<file path="src/rtl/ysyx_22040895_mem_arb_if.sv">
// ysyx_22040895_mem_arb_if
// Bundles the two requester ports (IF fetch, LS load/store) and the shared
// memory port of the memory arbiter.
//   slave  : the arbiter's view
//   master : the environment's view (requesters plus memory)
//
// Handshake rules for every request channel (IF, LS, MEM):
//   A transfer happens on a rising clock edge where valid and ready are both 1.
//   Once valid is raised, the requester holds it and its payload stable until
//   the transfer. Responses (*_rsp_valid) are single-cycle pulses with no
//   backpressure.
interface ysyx_22040895_mem_arb_if #(
   parameter int ADDR_W = 32,
   parameter int DATA_W = 32
);
   // Instruction fetch requester
   logic                  if_req_valid_i;
   logic                  if_req_ready_o;
   logic [ADDR_W-1:0]     if_addr_i;
   logic                  if_rsp_valid_o;
   logic [DATA_W-1:0]     if_rdata_o;
   logic                  if_err_o;
   // Load/store requester
   logic                  ls_req_valid_i;
   logic                  ls_req_ready_o;
   logic [ADDR_W-1:0]     ls_addr_i;
   logic                  ls_we_i;
   logic [DATA_W-1:0]     ls_wdata_i;
   logic [DATA_W/8-1:0]   ls_wmask_i;
   logic                  ls_rsp_valid_o;
   logic [DATA_W-1:0]     ls_rdata_o;
   logic                  ls_err_o;
   // Shared memory port
   logic                  mem_req_valid_o;
   logic                  mem_req_ready_i;
   logic [ADDR_W-1:0]     mem_addr_o;
   logic                  mem_we_o;
   logic [DATA_W-1:0]     mem_wdata_o;
   logic [DATA_W/8-1:0]   mem_wmask_o;
   logic                  mem_rsp_valid_i;
   logic [DATA_W-1:0]     mem_rdata_i;

   modport slave (
      input  if_req_valid_i, if_addr_i,
      output if_req_ready_o, if_rsp_valid_o, if_rdata_o, if_err_o,
      input  ls_req_valid_i, ls_addr_i, ls_we_i, ls_wdata_i, ls_wmask_i,
      output ls_req_ready_o, ls_rsp_valid_o, ls_rdata_o, ls_err_o,
      output mem_req_valid_o, mem_addr_o, mem_we_o, mem_wdata_o, mem_wmask_o,
      input  mem_req_ready_i, mem_rsp_valid_i, mem_rdata_i
   );

   modport master (
      output if_req_valid_i, if_addr_i,
      input  if_req_ready_o, if_rsp_valid_o, if_rdata_o, if_err_o,
      output ls_req_valid_i, ls_addr_i, ls_we_i, ls_wdata_i, ls_wmask_i,
      input  ls_req_ready_o, ls_rsp_valid_o, ls_rdata_o, ls_err_o,
      input  mem_req_valid_o, mem_addr_o, mem_we_o, mem_wdata_o, mem_wmask_o,
      output mem_req_ready_i, mem_rsp_valid_i, mem_rdata_i
   );
endinterface

</file>
<file path="src/rtl/ysyx_22040895_mem_arb.sv">
// ysyx_22040895_mem_arb
// Two-requester (IF / LS) memory arbiter with one outstanding transaction.
// Round-robin grant on ties; the request fields are latched on acceptance and
// replayed on the memory port; the response is returned to the owner as a
// one-cycle pulse.
//
// Optional feature macro: YSYX_22040895_ARB_TIMEOUT_EN
//   defined   : watchdog counter ends a stuck REQ/WAIT after TIMEOUT_CYCLES
//               cycles with rdata = 0 and an err pulse to the owner.
//   undefined : no counter, err outputs tied low, REQ/WAIT wait forever.
//
// dbg_state exposes the FSM state (0 IDLE, 1 REQ, 2 WAIT, 3 RESP).
module ysyx_22040895_mem_arb #(
   parameter int ADDR_W         = 32,
   parameter int DATA_W         = 32,
   parameter int TIMEOUT_CYCLES = 255
) (
   input  logic                      clk,
   input  logic                      rst,
   ysyx_22040895_mem_arb_if.slave    bus,
   output logic [1:0]                dbg_state
);

   typedef enum logic [1:0] {
      S_IDLE = 2'd0,
      S_REQ  = 2'd1,
      S_WAIT = 2'd2,
      S_RESP = 2'd3
   } state_t;

   localparam logic OWN_IF = 1'b0;
   localparam logic OWN_LS = 1'b1;

   state_t              state_q;
   state_t              state_d;
   logic                owner_q;
   logic                last_grant_q;

   logic                grant_ls;
   logic                accept;
   logic                complete;
   logic                timeout_hit;
   logic                if_ready;
   logic                ls_ready;

   logic [ADDR_W-1:0]   addr_q;
   logic                we_q;
   logic [DATA_W-1:0]   wdata_q;
   logic [DATA_W/8-1:0] mask_q;
   logic [DATA_W-1:0]   rdata_q;
   logic                err_pulse;

   // State register
   always_ff @(posedge clk or posedge rst) begin
      if (rst) begin
         state_q <= S_IDLE;
      end else begin
         state_q <= state_d;
      end
   end

   // Next state, arbitration and request acceptance
   always_comb begin
      state_d  = state_q;
      grant_ls = 1'b0;
      accept   = 1'b0;
      complete = 1'b0;
      if_ready = 1'b0;
      ls_ready = 1'b0;
      case (state_q)
         S_IDLE: begin
            // On a tie the requester that did not win last time goes next.
            if (bus.if_req_valid_i && bus.ls_req_valid_i) begin
               grant_ls = (last_grant_q == OWN_IF);
            end else begin
               grant_ls = bus.ls_req_valid_i;
            end
            if ((bus.if_req_valid_i || bus.ls_req_valid_i) && !rst) begin
               if_ready = !grant_ls;
               ls_ready = grant_ls;
               accept   = 1'b1;
               state_d  = S_REQ;
            end
         end
         S_REQ: begin
            // A request taken by memory is never abandoned in the same cycle.
            if (bus.mem_req_ready_i) begin
               state_d = S_WAIT;
            end else if (timeout_hit) begin
               state_d = S_RESP;
            end
         end
         S_WAIT: begin
            // A real response beats a simultaneous watchdog expiry.
            if (bus.mem_rsp_valid_i) begin
               complete = 1'b1;
               state_d  = S_RESP;
            end else if (timeout_hit) begin
               state_d = S_RESP;
            end
         end
         S_RESP: begin
            state_d = S_IDLE;
         end
         default: begin
            state_d = S_IDLE;
         end
      endcase
   end

   // Owner / round-robin history and latched request fields
   always_ff @(posedge clk or posedge rst) begin
      if (rst) begin
         owner_q      <= OWN_IF;
         last_grant_q <= OWN_LS;
         addr_q       <= '0;
         we_q         <= 1'b0;
         wdata_q      <= '0;
         mask_q       <= '0;
      end else if (accept) begin
         owner_q      <= grant_ls;
         last_grant_q <= grant_ls;
         if (grant_ls) begin
            addr_q  <= bus.ls_addr_i;
            we_q    <= bus.ls_we_i;
            wdata_q <= bus.ls_wdata_i;
            // Byte mask only means something for a store.
            mask_q  <= bus.ls_we_i ? bus.ls_wmask_i : '0;
         end else begin
            // Fetches are always plain reads.
            addr_q  <= bus.if_addr_i;
            we_q    <= 1'b0;
            wdata_q <= '0;
            mask_q  <= '0;
         end
      end
   end

   // Response data capture; a watchdog expiry returns zero data
   always_ff @(posedge clk or posedge rst) begin
      if (rst) begin
         rdata_q <= '0;
      end else if (complete) begin
         rdata_q <= bus.mem_rdata_i;
      end else if (timeout_hit && (state_d == S_RESP)) begin
         rdata_q <= '0;
      end
   end

`ifdef YSYX_22040895_ARB_TIMEOUT_EN
   logic [15:0] cnt_q;
   logic        err_q;

   assign timeout_hit = ((state_q == S_REQ) || (state_q == S_WAIT)) &&
                        (cnt_q >= 16'(TIMEOUT_CYCLES - 1));
   assign err_pulse   = err_q && (state_q == S_RESP);

   // Watchdog: cleared when a request is taken, counts every REQ/WAIT cycle
   always_ff @(posedge clk or posedge rst) begin
      if (rst) begin
         cnt_q <= '0;
      end else if (accept) begin
         cnt_q <= '0;
      end else if ((state_q == S_REQ) || (state_q == S_WAIT)) begin
         cnt_q <= cnt_q + 16'd1;
      end
   end

   // Error flag marks a RESP reached through expiry rather than a response
   always_ff @(posedge clk or posedge rst) begin
      if (rst) begin
         err_q <= 1'b0;
      end else if (accept) begin
         err_q <= 1'b0;
      end else if (timeout_hit && !complete && (state_d == S_RESP)) begin
         err_q <= 1'b1;
      end
   end
`else
   logic unused_timeout_cfg;

   assign timeout_hit        = 1'b0;
   assign err_pulse          = 1'b0;
   assign unused_timeout_cfg = (TIMEOUT_CYCLES != 0);
`endif

   assign bus.if_req_ready_o  = if_ready;
   assign bus.ls_req_ready_o  = ls_ready;

   assign bus.mem_req_valid_o = (state_q == S_REQ);
   assign bus.mem_addr_o      = addr_q;
   assign bus.mem_we_o        = we_q;
   assign bus.mem_wdata_o     = wdata_q;
   assign bus.mem_wmask_o     = mask_q;

   assign bus.if_rsp_valid_o  = (state_q == S_RESP) && (owner_q == OWN_IF);
   assign bus.ls_rsp_valid_o  = (state_q == S_RESP) && (owner_q == OWN_LS);
   assign bus.if_rdata_o      = rdata_q;
   assign bus.ls_rdata_o      = rdata_q;
   assign bus.if_err_o        = err_pulse && (owner_q == OWN_IF);
   assign bus.ls_err_o        = err_pulse && (owner_q == OWN_LS);

   assign dbg_state           = state_q;

endmodule

</file>
<file path="src/flat_wrapper.sv">
// flat-port wrapper written by rule: the top's interface ports become plain ports
module ysyx_22040895_mem_arb_flat 
#(
   parameter int ADDR_W         = 32,
   parameter int DATA_W         = 32,
   parameter int TIMEOUT_CYCLES = 255
)
  (clk, rst, dbg_state, bus_if_req_valid_i, bus_if_addr_i, bus_if_req_ready_o, bus_if_rsp_valid_o, bus_if_rdata_o, bus_if_err_o, bus_ls_req_valid_i, bus_ls_addr_i, bus_ls_we_i, bus_ls_wdata_i, bus_ls_wmask_i, bus_ls_req_ready_o, bus_ls_rsp_valid_o, bus_ls_rdata_o, bus_ls_err_o, bus_mem_req_valid_o, bus_mem_addr_o, bus_mem_we_o, bus_mem_wdata_o, bus_mem_wmask_o, bus_mem_req_ready_i, bus_mem_rsp_valid_i, bus_mem_rdata_i);
  ysyx_22040895_mem_arb_if #(.ADDR_W(ADDR_W), .DATA_W(DATA_W)) bus_i ();
  input  logic clk;
  input  logic rst;
  output logic [1:0] dbg_state;
  input wire logic [$bits(bus_i.if_req_valid_i)-1:0] bus_if_req_valid_i;
  input wire logic [$bits(bus_i.if_addr_i)-1:0] bus_if_addr_i;
  output wire logic [$bits(bus_i.if_req_ready_o)-1:0] bus_if_req_ready_o;
  output wire logic [$bits(bus_i.if_rsp_valid_o)-1:0] bus_if_rsp_valid_o;
  output wire logic [$bits(bus_i.if_rdata_o)-1:0] bus_if_rdata_o;
  output wire logic [$bits(bus_i.if_err_o)-1:0] bus_if_err_o;
  input wire logic [$bits(bus_i.ls_req_valid_i)-1:0] bus_ls_req_valid_i;
  input wire logic [$bits(bus_i.ls_addr_i)-1:0] bus_ls_addr_i;
  input wire logic [$bits(bus_i.ls_we_i)-1:0] bus_ls_we_i;
  input wire logic [$bits(bus_i.ls_wdata_i)-1:0] bus_ls_wdata_i;
  input wire logic [$bits(bus_i.ls_wmask_i)-1:0] bus_ls_wmask_i;
  output wire logic [$bits(bus_i.ls_req_ready_o)-1:0] bus_ls_req_ready_o;
  output wire logic [$bits(bus_i.ls_rsp_valid_o)-1:0] bus_ls_rsp_valid_o;
  output wire logic [$bits(bus_i.ls_rdata_o)-1:0] bus_ls_rdata_o;
  output wire logic [$bits(bus_i.ls_err_o)-1:0] bus_ls_err_o;
  output wire logic [$bits(bus_i.mem_req_valid_o)-1:0] bus_mem_req_valid_o;
  output wire logic [$bits(bus_i.mem_addr_o)-1:0] bus_mem_addr_o;
  output wire logic [$bits(bus_i.mem_we_o)-1:0] bus_mem_we_o;
  output wire logic [$bits(bus_i.mem_wdata_o)-1:0] bus_mem_wdata_o;
  output wire logic [$bits(bus_i.mem_wmask_o)-1:0] bus_mem_wmask_o;
  input wire logic [$bits(bus_i.mem_req_ready_i)-1:0] bus_mem_req_ready_i;
  input wire logic [$bits(bus_i.mem_rsp_valid_i)-1:0] bus_mem_rsp_valid_i;
  input wire logic [$bits(bus_i.mem_rdata_i)-1:0] bus_mem_rdata_i;
  assign bus_i.if_req_valid_i = bus_if_req_valid_i;
  assign bus_i.if_addr_i = bus_if_addr_i;
  assign bus_if_req_ready_o = bus_i.if_req_ready_o;
  assign bus_if_rsp_valid_o = bus_i.if_rsp_valid_o;
  assign bus_if_rdata_o = bus_i.if_rdata_o;
  assign bus_if_err_o = bus_i.if_err_o;
  assign bus_i.ls_req_valid_i = bus_ls_req_valid_i;
  assign bus_i.ls_addr_i = bus_ls_addr_i;
  assign bus_i.ls_we_i = bus_ls_we_i;
  assign bus_i.ls_wdata_i = bus_ls_wdata_i;
  assign bus_i.ls_wmask_i = bus_ls_wmask_i;
  assign bus_ls_req_ready_o = bus_i.ls_req_ready_o;
  assign bus_ls_rsp_valid_o = bus_i.ls_rsp_valid_o;
  assign bus_ls_rdata_o = bus_i.ls_rdata_o;
  assign bus_ls_err_o = bus_i.ls_err_o;
  assign bus_mem_req_valid_o = bus_i.mem_req_valid_o;
  assign bus_mem_addr_o = bus_i.mem_addr_o;
  assign bus_mem_we_o = bus_i.mem_we_o;
  assign bus_mem_wdata_o = bus_i.mem_wdata_o;
  assign bus_mem_wmask_o = bus_i.mem_wmask_o;
  assign bus_i.mem_req_ready_i = bus_mem_req_ready_i;
  assign bus_i.mem_rsp_valid_i = bus_mem_rsp_valid_i;
  assign bus_i.mem_rdata_i = bus_mem_rdata_i;
  ysyx_22040895_mem_arb #(.ADDR_W(ADDR_W), .DATA_W(DATA_W), .TIMEOUT_CYCLES(TIMEOUT_CYCLES)) u_core (.clk(clk), .rst(rst), .bus(bus_i), .dbg_state(dbg_state));
endmodule
</file>
<file path="config.mk">
export PLATFORM = asap7
export DESIGN_NAME = ysyx_22040895_mem_arb_flat
export DESIGN_NICKNAME = d
export VERILOG_FILES = /design/src/rtl/ysyx_22040895_mem_arb_if.sv /design/src/rtl/ysyx_22040895_mem_arb.sv /design/src/flat_wrapper.sv
export SDC_FILE = /design/constraint.sdc
export NUM_CORES = 1
export LEC_CHECK = 0
export ABC_CLOCK_PERIOD_IN_PS = 700
export BUFFER_PORTS_ARGS = -buffer_cell BUFx2_ASAP7_75t_R
export CAP_MARGIN = 20
export CORE_MARGIN = 2
export CORE_UTILIZATION = 48
export CORNER = BC
export CTS_BUF_LIST = BUFx4_ASAP7_75t_R BUFx8_ASAP7_75t_R BUFx16f_ASAP7_75t_R
export CTS_CLUSTER_DIAMETER = 10
export DETAILED_ROUTE_END_ITERATION = 6
export PLACE_DENSITY = 0.8
export SYNTH_ARGS = -nofsm -noshare
export SYNTH_HDL_FRONTEND = slang
export SYNTH_SLANG_ARGS = --single-unit
</file>
<file path="constraint.sdc">
# times in ps, capacitances in fF
create_clock -name clk -period 700 [get_ports clk]
set_input_delay 140 -clock clk [delete_from_list [all_inputs] [get_ports clk]]
set_output_delay 140 -clock clk [all_outputs]
set_load 0.5 [all_outputs]
</file>
==> results of run 1 <==
power groups by stage:
stage / registers [mW] / logic (mW) / clock network, mW
final: 0.432 / 0.491 / 0.127
after global routing: 0.438 / 0.520 / 0.135
after CTS: 0.433 / 0.495 / 0.128
after global placement: 0.439 / 0.485 / 0
after floorplan: 0.433 / 0.331 / 0
after detailed placement: 0.438 / 0.494 / 0
critical path: cells and delay by family:
kind / cells / cell delay [ps]
buffers and inverters: 3 / 102
and+or+nand+nor: 1 / 100
kinds of logic after synthesis:
group,after synthesis,synth area share [%]
buffers and inverters,173,13.86
AO/OA/AOI/OAI,139,23.26
flip-flops,105,53.69
AND/OR/NAND/NOR,76,9.066
other,2,0.1180
metrics by stage:
step / power (mW) / std cells / hold WS [ps] / setup slack [ps] / utilization, %
after floorplan: 0.7637 / 600 / 37.18 / 113.2 / -
after global placement: 0.9241 / 907 / 38.24 / 206.9 / 64.17
after detailed placement: 0.9321 / 907 / 38.28 / 200.4 / 64.17
after CTS: 1.055 / 923 / 38.54 / 200.0 / 65.34
after global routing: 1.093 / 923 / 39.63 / 187.7 / 65.34
final: 1.050 / 923 / 38.25 / 204.1 / 65.34
cell usage in the layout (no fill, tap or decap), types with 3 or more instances in the layout:
cell	Yosys	layout
AOI22x1	32	32
INVx2	1	3
BUFx4	0	9
DFFASRHQNx1	105	105
INVx1	109	108
AO22x1	33	33
OA21x2	32	32
TIEHIx1	1	105
AO32x1	4	4
AOI21x1	33	33
AO21x1	3	3
NAND2x1	64	64
BUFx8	0	3
BUFx2	52	278
final cells by class:
| cell class | instances | area share [%] |
|---|---|---|
| clock buffers | 12 | 1.470 |
| clock inverters | 4 | 0.3119 |
| inverters | 110 | 4.931 |
| multi-input cells | 215 | 24.48 |
| flip-flops and latches | 105 | 40.55 |
| well taps | 90 | 2.673 |
| tie cells | 107 | 4.768 |
| repair buffers | 280 | 20.82 |
flip-flops by register name (all words and copies together) (netlist names):
name,count
u_core.bus.if_rdata_o,32
u_core.bus.mem_wmask_o,4
u_core.last_grant_q,1
u_core.owner_q,1
u_core.bus.mem_addr_o,32
u_core.bus.mem_we_o,1
u_core.dbg_state,2
u_core.bus.mem_wdata_o,32
metal layers:
layer	track usage, %	vias up
M7	0	-
M6	0	0
M5	4.458	0
M2	18.06	2908
M4	6.380	138
M3	15.42	504
M1	-	2094
final timing paths:
check,endpoint,start,cells after the start,slack [ps]
worst max-delay path,bus_ls_req_ready_o,rst,4,204
worst min-delay path,u_core.bus.mem_addr_o[9],u_core.bus.mem_addr_o[9],1,38
worst max register to register,u_core.bus.mem_addr_o[17],u_core.dbg_state[0],4,434
worst min register to register,u_core.bus.mem_addr_o[9],u_core.bus.mem_addr_o[9],1,38
max in group asynchronous,u_core.bus.if_rdata_o[16],rst,3,464
min in group asynchronous,u_core.bus.mem_addr_o[2],rst,2,127
==> results.sh, run 1 <==
export IMPL_async_flop_share_pct=100.0
export IMPL_worstPathRequired_ps=560
export IMPL_finalCriticalPeriod_ps=495.9
export IMPL_max_slew_margin_pct=26.37
export IMPL_yosysWarnings=1
export IMPL_nets=967
export IMPL_tightest_slew_ps=235.6
export IMPL_fin_skew_ps=3.199
export IMPL_portBuffers=278
export IMPL_num_vias=5644
export IMPL_fill_cells=803
export IMPL_fin_area_sq_um=98.17
export IMPL_leakagePower_nw=42.82
export IMPL_syn_avg_cell_area_sq_um=0.1498
export IMPL_detail_route_antenna_nets=0
export IMPL_num_antenna_cells=0
export IMPL_worstSkewPairLatency_ps=49
export IMPL_synthDistinctLibCells=25
export IMPL_fmax_mhz=2016
export IMPL_io_pins=281
export IMPL_coreArea_sq_um=150.2
export IMPL_place_area_sq_um=96.42
export IMPL_die_area_sq_um=269.9
export IMPL_hold_violations=0
export IMPL_drv_slew=0
export IMPL_cts_tree="built"
export IMPL_start_util_pct=49.34
export IMPL_grt_pass1_wl_um=3023
export IMPL_drt_wl_total_um=2035
export IMPL_power_frac_seq_pct=41.2
export IMPL_top_layer="M5"
export IMPL_chipHeight_um=16.43
export IMPL_path_common_cell="BUFx2"
export IMPL_synth_commonest_cells="INVx1 (109), DFFASRHQNx1 (105), NAND2x1 (64), BUFx2 (52)"
export IMPL_synthTopCellsByArea="DFFASRHQNx1 (54%), NAND2x1 (7.6%), INVx1 (6.4%), AOI22x1 (6.3%), AO22x1 (5.8%)"
export IMPL_start_kind="input port"
export IMPL_vdd_ir_drop_max_mv=2.595
export IMPL_num_rows=45
export IMPL_p_per_area_nw_per_um2=10690
export IMPL_ys_seq_area_share_pct=53.69
export IMPL_post_cts_resized=0
export IMPL_min_period_over_period_pct=70.85
export IMPL_wire_per_inst_um=2.205
export IMPL_synth_top_area_share_pct=53.69
export IMPL_wl_m2_um=669
export IMPL_grt_pass1_vias=5530
export IMPL_vias_per_cell=6.115
export IMPL_cts_reportedPaths_clkPinSlew_ps=21
export IMPL_cts_buffers=9
export IMPL_p_comb_share_pct=46.8
export IMPL_postCtsSetupBuffers=0
export IMPL_grt_max_degree=106
export IMPL_rsz0062_at_grt="no"
export IMPL_swShare_pct=35.06
export IMPL_root_buffer="BUFx4"
export IMPL_power_internal_mw=0.6816
export IMPL_track_usage_pct=8.879
export IMPL_ys_flop_type="DFFASRHQNx1"
export IMPL_finalSetupViolations=0
export IMPL_max_cap_violations=0
export IMPL_arrival_ps=356
export IMPL_cts_sinks=105
export IMPL_multi_input_area_sq_um=24.03
export IMPL_wl_m4_um=370
export IMPL_postCtsHoldBufs=0
export IMPL_seq_area_sq_um=39.80
export IMPL_drive_above_1_share_pct=40.34
export IMPL_crit_type="input port to primary output"
export IMPL_clkPwrFrac_pct=12.1
export IMPL_hpwl_um=1665
export IMPL_synth_most_common_cell="INVx1"
export IMPL_critPathMaxStageDelay_ps=100
export IMPL_path_max_fanout=52
export IMPL_place_congestion=0.5678
export IMPL_ys_ff_latch=105
export IMPL_die_x_um=16.43
export IMPL_status="completed"
export IMPL_yosys_area_top_type="DFFASRHQNx1"
export IMPL_synth_area_sq_um=74.14
export IMPL_critPathSlowestCell="AND4x1"
export IMPL_dr_pass1_iters=3
export IMPL_drcViolationCount=0
export IMPL_synth_cells=495
export IMPL_area_delta_synth_final_pct=32.41
export IMPL_cts_buffer_depth=2
export IMPL_htreeDepth=3
export IMPL_drtIter0Drc=105
export IMPL_path_cells="BUFx2 -> INVx2 -> AND4x1 -> BUFx2"
export IMPL_fin_setup_tns_ps=0
export IMPL_dr_wl_m3_um=818
export IMPL_grt_ovfl_total=0
export IMPL_p_switching_mw=0.3680
export IMPL_hold_class="flip-flop to flip-flop"
export IMPL_end_kind="primary output"
Note: power is estimated with default switching activity, not from simulation.
==> inputs of run 2 (changes only) <==
--- a/config.mk
+++ b/config.mk
@@ -5,7 +5,7 @@
 export SDC_FILE = /design/constraint.sdc
 export NUM_CORES = 1
 export LEC_CHECK = 0
-export ABC_CLOCK_PERIOD_IN_PS = 700
+export ABC_CLOCK_PERIOD_IN_PS = 496
 export BUFFER_PORTS_ARGS = -buffer_cell BUFx2_ASAP7_75t_R
 export CAP_MARGIN = 20
 export CORE_MARGIN = 2
==> constraint.sdc (replaced) <==
# times in ps, capacitances in fF
create_clock -name clk -period 496 [get_ports clk]
set_input_delay 99.2 -clock clk [delete_from_list [all_inputs] [get_ports clk]]
set_output_delay 99.2 -clock clk [all_outputs]
set_load 0.5 [all_outputs]
==> run 2 against run 1 <==
First-iteration DRC count rose by 110%. Routed wire length barely moved. Cell area rose by 0.16%. Clock power rose by 35%. Hold slack improved by 0.46 ps. Setup slack improved by 5.1 ps. Total power rose by 40%. Global-route usage barely moved. Utilization rose by 0.11 points. Largest cell class unchanged. Critical endpoint is now bus_if_req_ready_o. Critical path depth did not move. Register-to-register slack got worse by 190 ps. Largest power group unchanged.
==> results.sh, run 2 (synthesis results as in run 1) <==
export IMPL_ff2ff_path_depth=4
export IMPL_nets=969
export IMPL_path_max_fanout=6
export IMPL_portBuffers=278
export IMPL_cts_buffer_depth=2
export IMPL_p_per_area_nw_per_um2=14920
export IMPL_vdd_ir_drop_max_mv=3.265
export IMPL_finalSetupViolations=0
export IMPL_status="completed"
export IMPL_tightest_slew_ps=216.0
export IMPL_num_rows=45
export IMPL_wire_per_inst_um=2.198
export IMPL_grt_pass1_vias=5375
export IMPL_place_congestion=0.5933
export IMPL_detail_route_antenna_nets=0
export IMPL_max_slew_margin_pct=32.48
export IMPL_hpwl_um=1647
export IMPL_rrSetupSlack_ps=243
export IMPL_cts_buffers=9
export IMPL_area_delta_synth_final_pct=32.63
export IMPL_vias_per_cell=6.196
export IMPL_layout_commonest_cell="BUFx2"
export IMPL_hold_ws_ps=38.72
export IMPL_mostFrequentLayoutCells="BUFx2 (278), INVx1 (108), DFFASRHQNx1 (105), TIEHIx1 (105), NAND2x1 (64)"
export IMPL_die_x_um=16.43
export IMPL_grt_max_degree=106
export IMPL_min_delay_start="u_core.bus.mem_addr_o[9]"
export IMPL_arrival_ps=188
export IMPL_num_antenna_cells=0
export IMPL_num_vias=5731
export IMPL_worstSkewPairLatency_ps=48
export IMPL_min_period_over_period_pct=57.83
export IMPL_cts_tree="built"
export IMPL_coreArea_sq_um=150.2
export IMPL_finalPower_mw=1.467
export IMPL_cts_sinks=105
export IMPL_cts_reportedPaths_clkPinSlew_ps=21
export IMPL_critPathSlowestCell="DFFASRHQNx1"
export IMPL_htreeDepth=3
export IMPL_track_usage_pct=8.856
export IMPL_postCtsHoldBufs=0
export IMPL_r2r_end="u_core.bus.if_rdata_o[11]"
export IMPL_io_pins=281
export IMPL_hold_violations=0
export IMPL_post_cts_resized=0
export IMPL_chipHeight_um=16.43
export IMPL_worstPathRequired_ps=397
export IMPL_drt_wl_total_um=2033
export IMPL_drive_above_1_share_pct=40.48
export IMPL_critPathMaxStageDelay_ps=63
export IMPL_fin_skew_ps=3.397
export IMPL_hold_class="flip-flop to flip-flop"
export IMPL_start_util_pct=49.34
export IMPL_end_kind="primary output"
export IMPL_grt_ovfl_total=0
export IMPL_hold_path_depth=1
export IMPL_dr_pass1_iters=4
export IMPL_leakagePower_nw=43.06
export IMPL_postCtsSetupBuffers=0
export IMPL_drcViolationCount=0
export IMPL_drtIter0Drc=219
export IMPL_r2r_start="u_core.dbg_state[0]"
export IMPL_finalCoreUtilization_pct=65.44
export IMPL_die_area_sq_um=269.9
export IMPL_start_kind="flip-flop"
export IMPL_finalCriticalPeriod_ps=286.9
export IMPL_holdPathEnd="u_core.bus.mem_addr_o[9]"
export IMPL_fin_setup_tns_ps=0
export IMPL_rsz0062_at_grt="no"
export IMPL_root_buffer="BUFx4"
export IMPL_max_cap_violations=0
export IMPL_drv_slew=0
export IMPL_grt_pass1_wl_um=2999
export IMPL_fmax_mhz=3486
export IMPL_path_cells="NAND2x2 -> OR3x4 -> NOR2x1 -> BUFx2"
export IMPL_crit_type="flip-flop to primary output"
-- run 2: cell types whose count changed in the layout (fill, tap and decap cells not counted), sizes merged --
cell	previous run	this run
BUF	292	294
-- run 2: how the worst max path moves through the flow --
stage	depth (start not counted)	to	from	slack, ps
after floorplan	3	bus_ls_req_ready_o	rst	116
after CTS	4	bus_if_req_ready_o	u_core.dbg_state[0]	208
after global placement	5	bus_ls_req_ready_o	bus_ls_req_valid_i	212
after detailed placement	5	bus_ls_req_ready_o	bus_ls_req_valid_i	211
after global routing	4	bus_if_req_ready_o	u_core.dbg_state[0]	201
final	4	bus_if_req_ready_o	u_core.dbg_state[0]	209
-- run 2: metrics by stage --
stage / area (sq um) / std cells / worst slack, ps
after floorplan: 78.75 / 600 / 115.5
after global placement: 96.71 / 909 / 212.5
after detailed placement: 96.71 / 909 / 210.9
after CTS: 98.33 / 925 / 207.8
after global routing: 98.33 / 925 / 200.8
final: 98.33 / 925 / 209.1
-- run 2: report_power, final --
part	leakage (nW)	internal (mW)	switching [mW]
registers	12.4	0.516	0.0945
logic	29.4	0.363	0.323
clock network	1.22	0.0668	0.104
total	43.1	0.945	0.521
-- run 2: cell type report --
class | instances | area, sq um
tap | 90 | 2.624
clock inverter | 4 | 0.3208
tie | 107 | 4.680
inverter | 110 | 4.841
fill | 825 | 51.92
timing repair buffer | 282 | 20.73
multi-input combinational | 215 | 24.03
sequential | 105 | 39.80
clock buffer | 12 | 1.298
-- run 2: metal layers --
layer | global-route usage, % | routed length, um | vias up
M1 | - | - | 2098
M2 | 18.03 | 671 | 2943
M3 | 14.48 | 794 | 530
M4 | 6.291 | 346 | 160
M5 | 5.705 | 220 | 0
M6 | 0 | 0 | 0
M7 | 0 | 0 | -
-- run 2: worst max-delay path: cells and delay by family (launching register included) --
kind                   cells  cell delay (ps)
buffers and inverters      1               14
DFF                        1               63
and+or+nand+nor            3               60
==> inputs of run 3 (changes only) <==
--- a/config.mk
+++ b/config.mk
@@ -5,16 +5,16 @@
 export SDC_FILE = /design/constraint.sdc
 export NUM_CORES = 1
 export LEC_CHECK = 0
-export ABC_CLOCK_PERIOD_IN_PS = 496
+export ABC_CLOCK_PERIOD_IN_PS = 250
 export BUFFER_PORTS_ARGS = -buffer_cell BUFx2_ASAP7_75t_R
 export CAP_MARGIN = 20
 export CORE_MARGIN = 2
-export CORE_UTILIZATION = 48
+export CORE_UTILIZATION = 44
 export CORNER = BC
 export CTS_BUF_LIST = BUFx4_ASAP7_75t_R BUFx8_ASAP7_75t_R BUFx16f_ASAP7_75t_R
 export CTS_CLUSTER_DIAMETER = 10
 export DETAILED_ROUTE_END_ITERATION = 6
-export PLACE_DENSITY = 0.8
+export PLACE_DENSITY = 0.77
 export SYNTH_ARGS = -nofsm -noshare
 export SYNTH_HDL_FRONTEND = slang
 export SYNTH_SLANG_ARGS = --single-unit
==> constraint.sdc (replaced) <==
# times in ps, capacitances in fF
create_clock -name clk -period 250 [get_ports clk]
set_input_delay 50 -clock clk [delete_from_list [all_inputs] [get_ports clk]]
set_output_delay 50 -clock clk [all_outputs]
set_load 0.5 [all_outputs]
==> run 3 against run 2 <==
Sequential power up 97%. Non-clock buffer count up 8. Count of clock-buffer cells in the layout down 2. Clock power up 93%. Utilization down 4.9 points. Total power up 97%. Cell area up 0.92%. Clock skew up 0.19 ps. Global-route usage down 0.60 points. Critical endpoint unchanged. Largest power group unchanged.
==> results.sh, run 3 (synthesis results as in run 1) <==
export IMPL_status="completed"
export IMPL_grt_max_degree=106
export IMPL_multi_input_area_sq_um=24.03
export IMPL_end_kind="primary output"
export IMPL_drt_wl_total_um=2012
export IMPL_power_internal_mw=1.852
export IMPL_num_antenna_cells=0
export IMPL_ff2ff_path_depth=6
export IMPL_chipHeight_um=16.98
export IMPL_swShare_pct=35.99
export IMPL_wire_per_inst_um=2.147
export IMPL_p_switching_mw=1.041
export IMPL_cts_buffers=9
export IMPL_start_kind="flip-flop"
export IMPL_cts_reportedPaths_clkPinSlew_ps=23
export IMPL_grt_ovfl_total=0
export IMPL_start_util_pct=45.27
export IMPL_portBuffers=278
export IMPL_fmax_mhz=4211
export IMPL_post_cts_resized=0
export IMPL_seq_area_sq_um=39.80
export IMPL_detail_route_antenna_nets=0
export IMPL_power_frac_seq_pct=41.6
export IMPL_num_vias=5694
export IMPL_r2r_start="u_core.dbg_state[0]"
export IMPL_coreArea_sq_um=163.8
export IMPL_wl_m4_um=351
export IMPL_finalCriticalPeriod_ps=237.5
export IMPL_path_max_fanout=6
export IMPL_htreeDepth=3
export IMPL_hold_class="input port to flip-flop"
export IMPL_max_slew_margin_pct=43.08
export IMPL_place_area_sq_um=97.63
export IMPL_num_rows=47
export IMPL_drtIter0Drc=150
export IMPL_nets=977
export IMPL_die_area_sq_um=288.3
export IMPL_r2r_end="u_core.bus.if_rdata_o[29]"
export IMPL_final_cells=937
export IMPL_area_delta_synth_final_pct=33.85
export IMPL_crit_type="flip-flop to primary output"
export IMPL_place_congestion=0.5726
export IMPL_max_cap_violations=0
export IMPL_rrSetupSlack_ps=45
export IMPL_path_cells="NAND2x2 -> OR3x4 -> NOR2x1 -> BUFx2"
export IMPL_dp_cells=920
export IMPL_die_x_um=16.98
export IMPL_drcViolationCount=0
export IMPL_dr_pass1_iters=4
export IMPL_hold_path_depth=2
export IMPL_cts_tree="built"
export IMPL_hold_violations=0
export IMPL_cts_sinks=105
export IMPL_fin_setup_tns_ps=0
export IMPL_critPathMaxStageDelay_ps=61
export IMPL_root_buffer="BUFx4"
export IMPL_cts_buffer_depth=2
export IMPL_p_comb_share_pct=47.0
export IMPL_arrival_ps=187
export IMPL_leakagePower_nw=44.22
export IMPL_critPathSlowestCell="DFFASRHQNx1"
export IMPL_grt_pass1_vias=5111
export IMPL_rsz0062_at_grt="no"
export IMPL_fin_skew_ps=3.592
export IMPL_worstSkewPairLatency_ps=50
export IMPL_finalCoreUtilization_pct=60.59
export IMPL_vias_per_cell=6.077
export IMPL_track_usage_pct=8.252
export IMPL_layout_commonest_cell="BUFx2"
export IMPL_hpwl_um=1643
export IMPL_worstPathRequired_ps=200
export IMPL_holdPathEnd="u_core.bus.mem_wdata_o[20]"
export IMPL_mostFrequentLayoutCells="BUFx2 (278), INVx1 (108), DFFASRHQNx1 (105), TIEHIx1 (105), NAND2x1 (64)"
export IMPL_fill_cells=889
export IMPL_postCtsHoldBufs=0
export IMPL_tightest_slew_ps=182.1
export IMPL_wl_m2_um=637
export IMPL_finalSetupViolations=0
export IMPL_min_period_over_period_pct=94.99
export IMPL_drive_above_1_share_pct=41.04
export IMPL_vdd_ir_drop_max_mv=6.280
export IMPL_grt_pass1_wl_um=2947
export IMPL_clkPwrFrac_pct=11.4
export IMPL_drv_slew=0
export IMPL_io_pins=281
export IMPL_p_per_area_nw_per_um2=29150
export IMPL_min_delay_start="bus_ls_wdata_i[20]"
export IMPL_dr_wl_m3_um=783
export IMPL_fin_area_sq_um=99.23
-- run 3: changes by cell type in the layout (fill, tap and decap cells not counted) --
cell | previous run | this run
INVx5 | 1 | 2
BUFx6f | 2 | 5
BUFx4 | 11 | 10
BUFx3 | 2 | 7
INVx4 | 1 | 2
BUFx8 | 1 | 0
-- run 3: critical path: cells and delay by family, from the launching register on --
kind | cells | cell delay [ps]
buffers and inverters | 1 | 14
DFF | 1 | 61
and+or+nand+nor | 3 | 61
-- run 3: power by group through the flow --
stage | Clock (mW) | Combinational (mW) | Sequential, mW
after detailed placement | 0 | 1.37 | 1.23
after floorplan | 0 | 0.927 | 1.21
after global routing | 0.351 | 1.44 | 1.22
after CTS | 0.333 | 1.37 | 1.21
after global placement | 0 | 1.36 | 1.23
final | 0.330 | 1.36 | 1.20
-- run 3: how the worst max path moves through the flow --
| stage | depth (start not counted) | start | slack [ps] | to |
|---|---|---|---|---|
| 2_1_floorplan | 3 | rst | 10 | bus_ls_req_ready_o |
| 3_3_place_gp | 6 | bus_if_req_valid_i | 54 | u_core.bus.mem_addr_o[19] |
| 3_5_place_dp | 6 | bus_if_req_valid_i | 51 | u_core.bus.mem_addr_o[21] |
| 4_1_cts | 4 | u_core.dbg_state[0] | 5 | bus_if_req_ready_o |
| 5_1_grt | 4 | u_core.dbg_state[1] | 4 | bus_if_req_ready_o |
| 6_report | 4 | u_core.dbg_state[1] | 13 | bus_if_req_ready_o |
-- run 3: per-stage QoR --
step	hold slack [ps]	power, mW	worst slack [ps]
detailed placement	38.33	2.596	51.42
finish	7.795	2.893	12.53
CTS	6.198	2.913	5.435
floorplan	37.18	2.134	9.525
global placement	38.32	2.582	54.37
global route	3.023	3.015	3.535
-- run 3: layout make-up --
type / instances / share of cell area, %
tap: 94 / 2.762
sequential: 105 / 40.11
clock inverter: 6 / 0.4996
clock buffer: 10 / 1.029
multi-input combinational: 215 / 24.21
inverter: 110 / 4.893
timing repair buffer: 290 / 21.77
tie: 107 / 4.716
-- run 3: layer usage --
| layer | vias to the layer above | part of all wire [%] | global-route usage [%] |
|---|---|---|---|
| M7 | - | 0 | 0 |
| M6 | 0 | 0 | 0 |
| M5 | 4 | 12 | 6.057 |
| M4 | 179 | 17 | 5.501 |
| M3 | 470 | 39 | 13.21 |
| M2 | 2927 | 32 | 16.74 |
| M1 | 2114 | - | - |
-- run 3: what timing repair did --
action / CTS / global route
endpoints found under the setup margin: 0 / 1
hold endpoints to repair: 0 / 0
setup buffers: 0 / 1
